## config.mk

```make
export PLATFORM = asap7
export DESIGN_NAME = timer_capture
export DESIGN_NICKNAME = d
export VERILOG_FILES = /design/src/rtl/timer_capture.sv
export SDC_FILE = /design/constraint.sdc
export NUM_CORES = 1
export LEC_CHECK = 0
export ABC_AREA = 1
export BUFFER_PORTS_ARGS = -buffer_cell BUFx2_ASAP7_75t_R
export CAP_MARGIN = 40
export CORE_ASPECT_RATIO = 1.4
export CORE_MARGIN = 1
export CORE_UTILIZATION = 50
export CORNER = WC
export CTS_CLUSTER_SIZE = 28
export DETAILED_ROUTE_END_ITERATION = 8
export PLACE_DENSITY = 0.7
export SLEW_MARGIN = 20
export SYNTH_ARGS = -nofsm -noshare
export SYNTH_HDL_FRONTEND = slang
export SYNTH_SLANG_ARGS = --single-unit
export TNS_END_PERCENT = 50
```

## constraint.sdc

```tcl
# times in ps, capacitances in fF
create_clock -name i_clk -period 600 [get_ports i_clk]
set_input_delay 60 -clock i_clk [delete_from_list [all_inputs] [get_ports i_clk]]
set_output_delay 60 -clock i_clk [all_outputs]
set_load 0.5 [all_outputs]
```

## src/rtl/timer_capture.sv

```systemverilog
// Input-capture timer: measures period and high time of an external PWM signal
// in prescaled ticks and pulses o_intCAP once per completed period.
module timer_capture (
  input  logic        i_clk,
  input  logic        i_rstn,
  input  logic [1:0]  i_memAddr,
  input  logic [15:0] i_memDataIn,
  input  logic        i_memWrEn,
  output logic [15:0] o_memDataOut,
  input  logic        i_smIsBooted,
  input  logic        i_smStartPause,
  input  logic        i_pwmIn,
  output logic        o_intCAP
);

  localparam logic [1:0] ADDR_CTRL = 2'b00;
  localparam logic [1:0] ADDR_CNT  = 2'b01;
  localparam logic [1:0] ADDR_PER  = 2'b10;
  localparam logic [1:0] ADDR_HI   = 2'b11;

  logic        syncS1;
  logic        syncS2;
  logic        syncS3;
  logic        en;
  logic [3:0]  pre;
  logic        valid;
  logic        ovf;
  logic        armed;
  logic [3:0]  scale;
  logic [15:0] cnt;
  logic [15:0] per;
  logic [15:0] hi;
  logic [15:0] hiLatch;
  logic        intCap;

  logic        ctrlWr;
  logic        doPause;
  logic        active;
  logic        rise;
  logic        fall;
  logic        actRise;
  logic        actFall;
  logic        tick;
  logic [15:0] cntSat;

  // Register writes are single-cycle strobes; there is no back-pressure, so a
  // write with i_memWrEn high is always accepted on that clock edge.
  assign ctrlWr  = i_memWrEn & (i_memAddr == ADDR_CTRL);
  assign doPause = ~i_smIsBooted | i_smStartPause;
  assign active  = en & ~doPause;
  assign rise    = syncS2 & ~syncS3;
  assign fall    = ~syncS2 & syncS3;
  assign actRise = rise & active;
  assign actFall = fall & active & armed;
  assign tick    = (scale == pre) & active;
  assign cntSat  = (cnt == 16'hFFFF) ? 16'hFFFF : cnt + 16'd1;

  always_ff @(posedge i_clk) begin
    if (!i_rstn) begin
      syncS1  <= 1'b0;
      syncS2  <= 1'b0;
      syncS3  <= 1'b0;
      en      <= 1'b0;
      pre     <= 4'd0;
      valid   <= 1'b0;
      ovf     <= 1'b0;
      armed   <= 1'b0;
      scale   <= 4'd0;
      cnt     <= 16'd0;
      per     <= 16'd0;
      hi      <= 16'd0;
      hiLatch <= 16'd0;
      intCap  <= 1'b0;
    end else begin
      // Synchronizer keeps running while paused so resume sees no false edge.
      syncS1 <= i_pwmIn;
      syncS2 <= syncS1;
      syncS3 <= syncS2;
      intCap <= 1'b0;

      if (ctrlWr) begin
        en      <= i_memDataIn[0];
        pre     <= i_memDataIn[7:4];
        valid   <= 1'b0;
        ovf     <= 1'b0;
        armed   <= 1'b0;
        hiLatch <= 16'd0;
        cnt     <= 16'd0;
        scale   <= 4'd0;
      end else begin
        if (tick || actRise || doPause) begin
          scale <= 4'd0;
        end else if (en) begin
          scale <= scale + 4'd1;
        end

        // A tick coinciding with a rise is dropped: the rise restarts the count.
        if (actRise) begin
          cnt <= 16'd0;
        end else if (tick) begin
          if (cnt == 16'hFFFF) begin
            ovf <= 1'b1;
          end else begin
            cnt <= cnt + 16'd1;
          end
        end

        // The first rise after enable/resume only arms; the period it opens is
        // the first one that can be measured completely.
        if (doPause) begin
          armed <= 1'b0;
        end else if (actRise) begin
          if (!armed) begin
            armed <= 1'b1;
          end else begin
            per     <= cntSat;
            hi      <= hiLatch;
            hiLatch <= 16'd0;
            valid   <= 1'b1;
            intCap  <= 1'b1;
          end
        end else if (actFall) begin
          hiLatch <= cntSat;
        end
      end
    end
  end

  always_comb begin
    o_memDataOut = 16'd0;
    case (i_memAddr)
      ADDR_CTRL: o_memDataOut = {7'd0, syncS2, pre, armed, ovf, valid, en};
      ADDR_CNT:  o_memDataOut = cnt;
      ADDR_PER:  o_memDataOut = per;
      ADDR_HI:   o_memDataOut = hi;
      default:   o_memDataOut = 16'd0;
    endcase
  end

  assign o_intCAP = intCap;

endmodule

```

==> run_results.csv, run 1 <==
group,metric,value,unit
yosys,synthTopCellsByArea,"DFFHQNx1, AOI21x1, NOR2x1",
yosys,netlist.area_leader.share,36.36,%
sta,worst_slew_margin_rel,36.36,%
route,drc,0,
sta,finalSetupTns,0,ps
clock_tree,cts_num_sinks,80,
yosys,yosysTopAreaCell,"DFFHQNx1",
route,ant_nets,0,
clock_tree,holdBufCountCts,4,
route,drt_wl_total,1.272,mm
clock_tree,cts_tree,"done",
power,p_clk_share,40.2,%
global_routing,grt_overflow,0,
yosys,synthMostInstantiatedCell,"DFFHQNx1",
route,drt-pass1-iter-count,4,
route,via_per_inst,6.571,
power,p_comb_share,7.5,%
power,switching_share,24.12,%
run_status,status,"finished, final reports clean",
clock_tree,clk_latency,95,ps
global_routing,first_global_vias,3981,
setup_path,start_kind,"register",
yosys,synth_area,64.15,um2
clock_tree,clockBufferDepth,2,
floorplan,std_cell_rows,49,
sta,drv_slew,0,
clock_tree,h-tree-depth,3,
route,wl_per_cell,2.022,um
min_path,hold_path.class,"in2reg",
yosys,ys.warnings.count,1,
yosys,synth-seq-cells,80,
floorplan,dieHeight,15.40,um
yosys,synthArstFlopShare,0,%
placement,globalplace.congestion,0.5694,
power,power_frac_seq,52.2,%
floorplan,dieArea,178.2,um2
yosys,syn_inst,501,
yosys,synth_fp_nets,525,
sta,fmax,2022,MHz
power,leakagePower,885.4,nW
sta,finalCritPeriodShare,82.43,%
sta,rsz0062_at_grt,"false",
sta,period_minus_slack,494.6,ps
clock_tree,cts_root_buf,"BUFx4",
setup_path,cp-end-kind,"register",
power,p_sw,58.03,uW
clock_tree,postCtsResizedCells,0,
setup_path,critPathArrivalTime,585,ps
floorplan,initial_core_util,51.02,%
setup_path,cp.required,690,ps
sta,finalSetupViolations,0,
clock_tree,cts_buffers,9,
finish,fin_nets,550,
yosys,synth_commonest_cells,"DFFHQNx1, INVx1, AOI21x1",
power,p_per_area,3464,nW/um2
clock_tree,cts_setup_buffers,0,
power,ir_drop,1105,uV
placement,io_buffers,29,
route,vias,4133,
yosys,seq_area_frac_synth,36.36,%
floorplan,die_w,11.57,um
finish,area_growth,8.273,%
global_routing,grt_pass1_wl,2.014,mm
global_routing,grt_max_degree,25,
placement,dpl.hpwl,938.9,um
yosys,synth_flop_cell,"DFFHQNx1",
yosys,synth.distinct_cells,31,
yosys,synth.avg_cell_area,0.1280,um2
sta,finalHoldViolations,0,
route,drtIter0Drc,90,
setup_path,crit_fanout,10,
setup_path,criticalPathCategory,"reg2reg",
sta,fin_skew,6.231,ps
global_routing,grt.total_usage,8.909,%
power,internal-power,181.7,uW
sta,tightest_slew,203.7,ps
floorplan,coreArea,125.7,um2
finish,layout-drive-gt1-share,30.32,%
floorplan,ios,41,
finish,diodes,0,
finish,final_util,55.24,%
clock_tree,path_clk_slew,41,ps
flow_run,max_cap_violations,0,
[cells by family (layout without fill, tap and decap cells)]
family	count (synthesis)	after routing	share of synthesized area (%)
AOI/OAI and AO/OA	161	161	27.77
and+or+nand+nor	148	148	22.93
buffers and inverters	97	127	9.159
xor gates and xnor gates	15	15	3.773
DFF	80	80	36.36
[flip-flops by register name, summed over array words and instances (netlist names)]
register,count
o_intCAP,1
hiLatch,16
valid,1
cnt,16
syncS1,1
scale,4
syncS2,1
pre,4
ovf,1
syncS3,1
hi,16
en,1
per,16
armed,1
[path summary, 6_finish.rpt]
check	startpoint	endpoint	slack, ps	cells past startpoint
setup / recovery	cnt[4]$_SDFFE_PP0P_	cnt[1]$_SDFFE_PP0P_	105	8
hold / removal	i_memDataIn[6]	pre[2]$_SDFFE_PN0P_	9	2
setup reg to reg	cnt[4]$_SDFFE_PP0P_	cnt[1]$_SDFFE_PP0P_	105	8
hold reg to reg	syncS1$_SDFF_PN0_	syncS2$_SDFF_PN0_	73	1
[stage by stage]
step | hold WS [ps] | instances | worst slack [ps] | power, mW | instance area [um2]
floorplan | 69.63 | 501 | 175.1 | 0.1460 | 64.15
global placement | 71.78 | 609 | 115.1 | 0.1487 | 66.97
detailed placement | 73.13 | 609 | 109.1 | 0.1488 | 66.97
CTS | 8.050 | 629 | 104.7 | 0.2408 | 69.46
global route | 4.740 | 629 | 82.28 | 0.2450 | 69.46
finish | 9.394 | 629 | 105.4 | 0.2406 | 69.46
[metal layers]
| layer | track usage, % | vias up | wire [um] |
|---|---|---|---|
| M1 | - | 1669 | - |
| M2 | 19.33 | 2279 | 480 |
| M3 | 19.41 | 169 | 681 |
| M4 | 2.097 | 16 | 89 |
| M5 | 2.118 | 0 | 20 |
| M6 | 0 | 0 | 0 |
| M7 | 0 | - | 0 |
[worst max-delay path, stage by stage (launching register included)]
cell      delay [ps]
DFFHQNx1         125
NOR2x2            40
NAND2x1           37
NOR2x2            38
NAND3x2           66
BUFx2             79
NAND2x1           45
OAI21x1           34
NOR2x2            23
[area by class of cell]
type | instances | area [um2]
clock buffer | 13 | 1.881
clock inverter | 3 | 0.3208
fill | 672 | 56.28
inverter | 73 | 3.353
multi-input combinational | 324 | 34.95
sequential | 80 | 23.33
tap | 98 | 2.858
timing repair buffer | 38 | 2.770
[power by group through the flow]
stage / clock [mW] / sequential, mW / combinational, mW
final: 0.0968 / 0.126 / 0.0181
after floorplan: 0 / 0.131 / 0.0152
after global routing: 0.100 / 0.126 / 0.0190
after global placement: 0 / 0.131 / 0.0177
after CTS: 0.0970 / 0.126 / 0.0182
after detailed placement: 0 / 0.131 / 0.0177
[layout by cell type (no fill, tap or decap), types with 2 or more instances in the layout]
cell      count
DFFHQNx1     80
INVx1        67
AOI21x1      47
NOR2x1       42
BUFx2        38
NAND2x1      37
AO21x1       35
OA21x2       30
OAI21x1      24
AND2x2       19
OR2x2        16
XOR2x2       13
AO22x1       10
NOR2x2       10
AO221x1       9
BUFx4         9
AND3x1        8
NAND3x1       5
INVx2         4
AND2x4        4
AOI22x1       3
NAND2x2       3
INVx5         3
OA211x2       3
NAND3x2       2
OR3x1         2
BUFx10        2
No activity file was read; power rests on OpenSTA's default activity.
==> inputs of run 2 (changes only) <==
- ABC_AREA: 1 -> 0
- PLACE_DENSITY: 0.7 -> 0.73
- clock period: 600 -> 430 ps (I/O delays scaled with it)
==> run 2 against run 1 <==
Effect of this change: clock power rose by 25%; worst setup slack worse by 100 ps; final cell count grew 3.2%; die area shrank 3.0%; global-route usage fell by 0.27 points; combinational power up 48%; flip-flop and latch count unchanged; total power up 34%; synthesized cell count is 1.8% higher; core utilization up 1.9 points; sequential share of layout area grew 0.11 points.
==> run_results.csv, run 2 <==
group,metric,value,unit
sta,finalSetupViolations,0,
sta,tightest_slew,180.1,ps
power,leakagePower,949.2,nW
route,vias,4300,
sta,rsz0062_at_grt,"true",
global_routing,first_global_vias,4084,
flow_run,max_cap_violations,0,
floorplan,dieArea,173.0,um2
yosys,synth_area,61.92,um2
route,drt-pass1-iter-count,4,
finish,area_growth,11.80,%
global_routing,grt.total_usage,8.637,%
run_status,status,"finished, final reports clean",
clock_tree,cts_buffers,9,
global_routing,grt_max_degree,38,
sta,finalCritPeriodShare,99.64,%
finish,diodes,0,
route,drt_wl_total,1.205,mm
yosys,synthMostInstantiatedCell,"DFFHQNx1",
power,switching_share,22.98,%
placement,io_buffers,29,
min_path,hold_end,"pre[3]$_SDFFE_PN0P_",
global_routing,grt_pass1_wl,1.930,mm
sta,holdWs,21.45,ps
yosys,ys.warnings.count,1,
min_path,min_delay_path_depth,3,
power,p_sw,74.09,uW
sta,finalHoldViolations,0,
sta,fin_skew,6.669,ps
yosys,synth-seq-cells,80,
clock_tree,h-tree-depth,3,
clock_tree,clockBufferDepth,2,
power,p_per_area,4658,nW/um2
setup_path,timing.rr.start,"cnt[0]$_SDFFE_PP0P_",
setup_path,critPathArrivalTime,500,ps
yosys,synthArstFlopShare,0,%
power,power_frac_seq,54.1,%
floorplan,ios,41,
yosys,yosysTopAreaCell,"DFFHQNx1",
power,p_clk_share,37.6,%
finish,final_util,57.18,%
route,drtIter0Drc,83,
setup_path,cp-end-kind,"register",
power,internal-power,247.4,uW
placement,dpl.hpwl,887.6,um
floorplan,die_w,11.41,um
global_routing,grt_overflow,0,
sta,worst_slew_margin_rel,43.72,%
min_path,hold_start,"i_memDataIn[7]",
yosys,seq_area_frac_synth,37.67,%
setup_path,crit_fanout,9,
floorplan,coreArea,121.1,um2
route,wl_per_cell,1.857,um
floorplan,initial_core_util,51.14,%
setup_path,worstRegToRegCells,6,
min_path,hold_path.class,"in2reg",
finish,nFillCells,644,
yosys,synth_fp_nets,534,
sta,drv_slew,0,
finish,layout_common_cells,"DFFHQNx1, BUFx2, INVx1, NAND2x1, OA211x2",
route,drc,0,
clock_tree,cts_root_buf,"BUFx4",
route,via_per_inst,6.626,
power,ir_drop,1709,uV
yosys,synth_flop_cell,"DFFHQNx1",
yosys,synth_commonest_cells,"DFFHQNx1, BUFx2, INVx1, NAND2x1, OA211x2",
power,p_comb_share,8.3,%
sta,fmax,2334,MHz
clock_tree,path_clk_slew,39,ps
finish,layout-drive-gt1-share,40.51,%
clock_tree,cts_tree,"done",
placement,globalplace.congestion,0.5568,
setup_path,cp.required,501,ps
sta,period_minus_slack,428.4,ps
route,ant_nets,0,
yosys,synth.avg_cell_area,0.1214,um2
yosys,synth.distinct_cells,29,
yosys,syn_inst,510,
finish,fin_nets,573,
floorplan,std_cell_rows,48,
setup_path,reg2reg_to,"cnt[7]$_SDFFE_PP0P_",
setup_path,rrSetupSlack,2,ps
clock_tree,clk_latency,93,ps
setup_path,criticalPathCategory,"reg2reg",
yosys,netlist.area_leader.share,37.67,%
clock_tree,cts_num_sinks,80,
setup_path,start_kind,"register",
finish,final_common_cell,"DFFHQNx1",
floorplan,dieHeight,15.17,um
yosys,synthTopCellsByArea,"DFFHQNx1, OA211x2, NAND2x1",
run 2: changes by cell type after synthesis, moves of 12 or more:
cell	before	now
AOI21x1	47	8
BUFx2	11	59
NAND2x1	37	59
NOR2x1	42	17
OA211x2	3	45
OAI21x1	24	4
OR3x1	2	14
run 2: worst max path at each step:
stage | startpoint | to | slack (ps) | depth (start not counted)
final | cnt[0]$_SDFFE_PP0P_ | cnt[7]$_SDFFE_PP0P_ | 2 | 6
after global routing | cnt[4]$_SDFFE_PP0P_ | cnt[6]$_SDFFE_PP0P_ | -13 | 6
after CTS | cnt[4]$_SDFFE_PP0P_ | cnt[7]$_SDFFE_PP0P_ | -1 | 6
after detailed placement | cnt[3]$_SDFFE_PP0P_ | per[9]$_SDFFE_PN0P_ | -6 | 7
after global placement | cnt[3]$_SDFFE_PP0P_ | per[9]$_SDFFE_PN0P_ | -2 | 7
after floorplan | cnt[0]$_SDFFE_PP0P_ | cnt[4]$_SDFFE_PP0P_ | -78 | 9
run 2: worst max-delay path, stage by stage (launching register included):
cell and delay [ps]:
DFFHQNx1 85, OR5x1 84, OR4x1 73, OA211x2 68, BUFx6f 41, NAND2x2 19, AND3x1 37
run 2: cell families after synthesis:
logic type,synth area share (%)
AO/OA/AOI/OAI,24.11
XOR/XNOR,2.849
buffers and inverters,12.29
flip-flops,37.67
AND/OR/NAND/NOR,23.08
run 2: area by class of cell:
| type | count | area (um2) | share of cell area (%) |
|---|---|---|---|
| multi-input cells | 307 | 31.27 | 45.18 |
| flip-flops and latches | 80 | 23.33 | 33.70 |
| repair buffers | 92 | 7.305 | 10.55 |
| well taps | 96 | 2.799 | 4.044 |
| inverters | 59 | 2.595 | 3.749 |
| clock buffers | 12 | 1.677 | 2.422 |
| clock inverters | 3 | 0.2479 | 0.3580 |
run 2: power by group through the flow:
stage                     Clock, mW  Sequential [mW]  Combinational [mW]
final                         0.121            0.174              0.0268
after floorplan                   0            0.182              0.0194
after global routing          0.127            0.174              0.0281
after detailed placement          0            0.182              0.0257
after global placement            0            0.182              0.0256
after CTS                     0.123            0.174              0.0268
run 2: repair_timing:
action | in CTS | in global routing
pin swaps | 2 | 2
hold endpoints to repair | 7 | 0
endpoints found under the setup margin | 17 | 22
hold buffers | 9 | 0
gates resized for setup | 3 | 4
setup buffers | 2 | 0
run 2: routing by layer:
metal	global-route usage, %	routed length (um)
M2	18.26	454
M3	19.23	643
M4	1.656	84
M5	2.373	22
M6	0	0
M7	0	0
run 2: stage by stage:
step | power [mW] | area, um2 | setup TNS (ps) | worst slack (ps) | cells
2_1_floorplan | 0.2011 | 61.92 | -1615 | -78.16 | 510
3_3_place_gp | 0.2073 | 66.12 | -3.957 | -1.617 | 623
3_5_place_dp | 0.2074 | 66.12 | -27.44 | -5.552 | 623
4_1_cts | 0.3237 | 68.99 | -1.037 | -0.9776 | 649
5_1_grt | 0.3298 | 69.23 | -126.1 | -13.32 | 649
6_report | 0.3224 | 69.23 | 0 | 1.555 | 649
==> inputs of run 3 (changes only) <==
==> constraint.sdc (replaced) <==
# times in ps, capacitances in fF
create_clock -name i_clk -period 430 [get_ports i_clk]
set_input_delay 64.5 -clock i_clk [delete_from_list [all_inputs] [get_ports i_clk]]
set_output_delay 64.5 -clock i_clk [all_outputs]
set_load 0.5 [all_outputs]
==> run 3 against run 2 <==
Effect of this change: critical path depth stayed put; clock power up 3%; first-iteration DRC count is 75% higher; fmax barely moved; clock skew increased by 1.2 ps; final cell count down 0.77%; global-route usage up 0.11 points; critical path type unchanged.
==> run_results.csv, run 3 (synthesis gave the netlist of run 2 again) <==
group,metric,value,unit
setup_path,cpPeakStageDelay,89,ps
run_status,status,"finished, final reports clean",
sta,finalHoldViolations,0,
route,wl_per_cell,1.884,um
setup_path,cp-end-kind,"register",
flow_run,max_cap_violations,0,
sta,rsz0062_at_grt,"true",
route,vias,4356,
floorplan,die_w,11.41,um
clock_tree,path_clk_slew,44,ps
global_routing,grt_max_degree,50,
clock_tree,cts_root_buf,"BUFx4",
route,drt_wl_total,1.213,mm
clock_tree,cts_num_sinks,80,
setup_path,reg2reg_to,"cnt[4]$_SDFFE_PP0P_",
setup_path,critPathSlowestCell,"OR5x1",
setup_path,endpoint,"cnt[4]$_SDFFE_PP0P_",
power,leakagePower,959.7,nW
power,p_total,325.9,uW
placement,placed_area,65.90,um2
setup_path,cp.required,508,ps
route,ant_nets,0,
finish,diodes,0,
clock_tree,cts_tree,"done",
sta,fin_skew,7.913,ps
global_routing,grt.total_usage,8.748,%
route,drc,0,
sta,drv_slew,0,
setup_path,crit_fanout,8,
finish,layout_common_cells,"DFFHQNx1, BUFx2, NAND2x1",
floorplan,dieHeight,15.17,um
clock_tree,clk_latency,97,ps
setup_path,cp.depth,6,
floorplan,coreArea,121.1,um2
power,p_per_area,4688,nW/um2
sta,finalCritPeriodShare,99.66,%
setup_path,rrSetupSlack,1,ps
sta,period_minus_slack,428.5,ps
setup_path,worstRegToRegCells,6,
setup_path,crit_path_cell_trace,"OR5x1 -> OR4x1 -> OA211x2 -> BUFx6f -> OR3x1 -> NAND2x2",
sta,fmax,2334,MHz
placement,io_buffers,29,
finish,post-route-cell-area,69.52,um2
placement,dp_worst_setup_slack,-1.118,ps
finish,nFillCells,673,
setup_path,critPathArrivalTime,507,ps
floorplan,std_cell_rows,48,
setup_path,criticalPathCategory,"reg2reg",
sta,setup_ws,1.461,ps
global_routing,grt_pass1_wl,1.954,mm
finish,fin_nets,567,
finish,layout-drive-gt1-share,40.33,%
placement,globalplace.congestion,0.5335,
setup_path,start_kind,"register",
sta,worst_slew_margin_rel,43.20,%
route,drt-pass1-iter-count,4,
clock_tree,clockBufferDepth,2,
power,ir_drop,1865,uV
global_routing,grt_overflow,0,
floorplan,ios,41,
setup_path,crit_family,"simple AND/OR/NAND/NOR gates",
global_routing,first_global_vias,4072,
sta,holdWs,12.05,ps
min_path,hold_path.class,"in2reg",
route,drtIter0Drc,145,
clock_tree,h-tree-depth,3,
route,via_per_inst,6.764,
setup_path,path_buf_inv,1,
finish,final_common_cell,"DFFHQNx1",
finish,final_util,57.42,%
floorplan,initial_core_util,51.14,%
setup_path,timing.rr.start,"cnt[4]$_SDFFE_PP0P_",
sta,finalSetupViolations,0,
finish,area_growth,12.27,%
clock_tree,cts_buffers,9,
floorplan,dieArea,173.0,um2
setup_path,critPathLaunch,"cnt[4]$_SDFFE_PP0P_",
placement,dpl.hpwl,882.6,um
sta,tightest_slew,181.7,ps
## run 3: worst register-to-register path, delay by kind of cell, from the launching register on
kind	cells	stage delay, ps
AO/OA/AOI/OAI	1	60
flip-flops	1	89
AND/OR/NAND/NOR	4	228
buffers and inverters	1	37
## run 3: final cells by class
class / instances / area (um2) / area share, %
sequential: 80 / 23.33 / 33.56
tap: 96 / 2.799 / 4.027
clock buffer: 11 / 1.473 / 2.118
timing repair buffer: 86 / 7.261 / 10.44
clock inverter: 5 / 0.7582 / 1.091
multi-input combinational: 307 / 31.27 / 44.99
inverter: 59 / 2.624 / 3.775
## run 3: report_power, final
group | switching, mW | internal (mW)
Combinational | 0.0134 | 0.0123
Clock | 0.0676 | 0.0577
Sequential | 0.000709 | 0.173
Total | 0.0818 | 0.243
## run 3: worst min-delay path by stage
stage | start | endpoint | cells after the start
CTS | i_smStartPause | armed$_SDFFE_PP0P_ | 3
finish | i_memDataIn[6] | pre[2]$_SDFFE_PN0P_ | 2
floorplan | i_smIsBooted | armed$_SDFFE_PP0P_ | 1
detailed placement | syncS1$_SDFF_PN0_ | syncS2$_SDFF_PN0_ | 1
global placement | syncS1$_SDFF_PN0_ | syncS2$_SDFF_PN0_ | 1
global route | i_memDataIn[6] | pre[2]$_SDFFE_PN0P_ | 2
## run 3: repair_timing
action / CTS / global route
hold buffers: 1 / 0
cloned: 0 / 0
resized for setup: 4 / 16
hold endpoints to repair: 1 / 0
pin swaps: 1 / 9
endpoints found under the setup margin: 6 / 32
setup buffers: 1 / 8
## run 3: routing by layer
layer | wire length [um] | vias to the layer above | global-route usage (%)
M4 | 89 | 36 | 2.019
M6 | 0 | 0 | 0
M5 | 26 | 0 | 2.563
M2 | 439 | 2373 | 17.91
M3 | 657 | 195 | 19.60
M1 | - | 1752 | -
M7 | 0 | - | 0
## run 3: per-stage QoR
step                      TNS [ps]  instances
after floorplan              -1615        510
after global placement           0        618
after detailed placement    -1.244        618
after CTS                   -1.556        636
after global routing        -56.55        644
final                            0        644
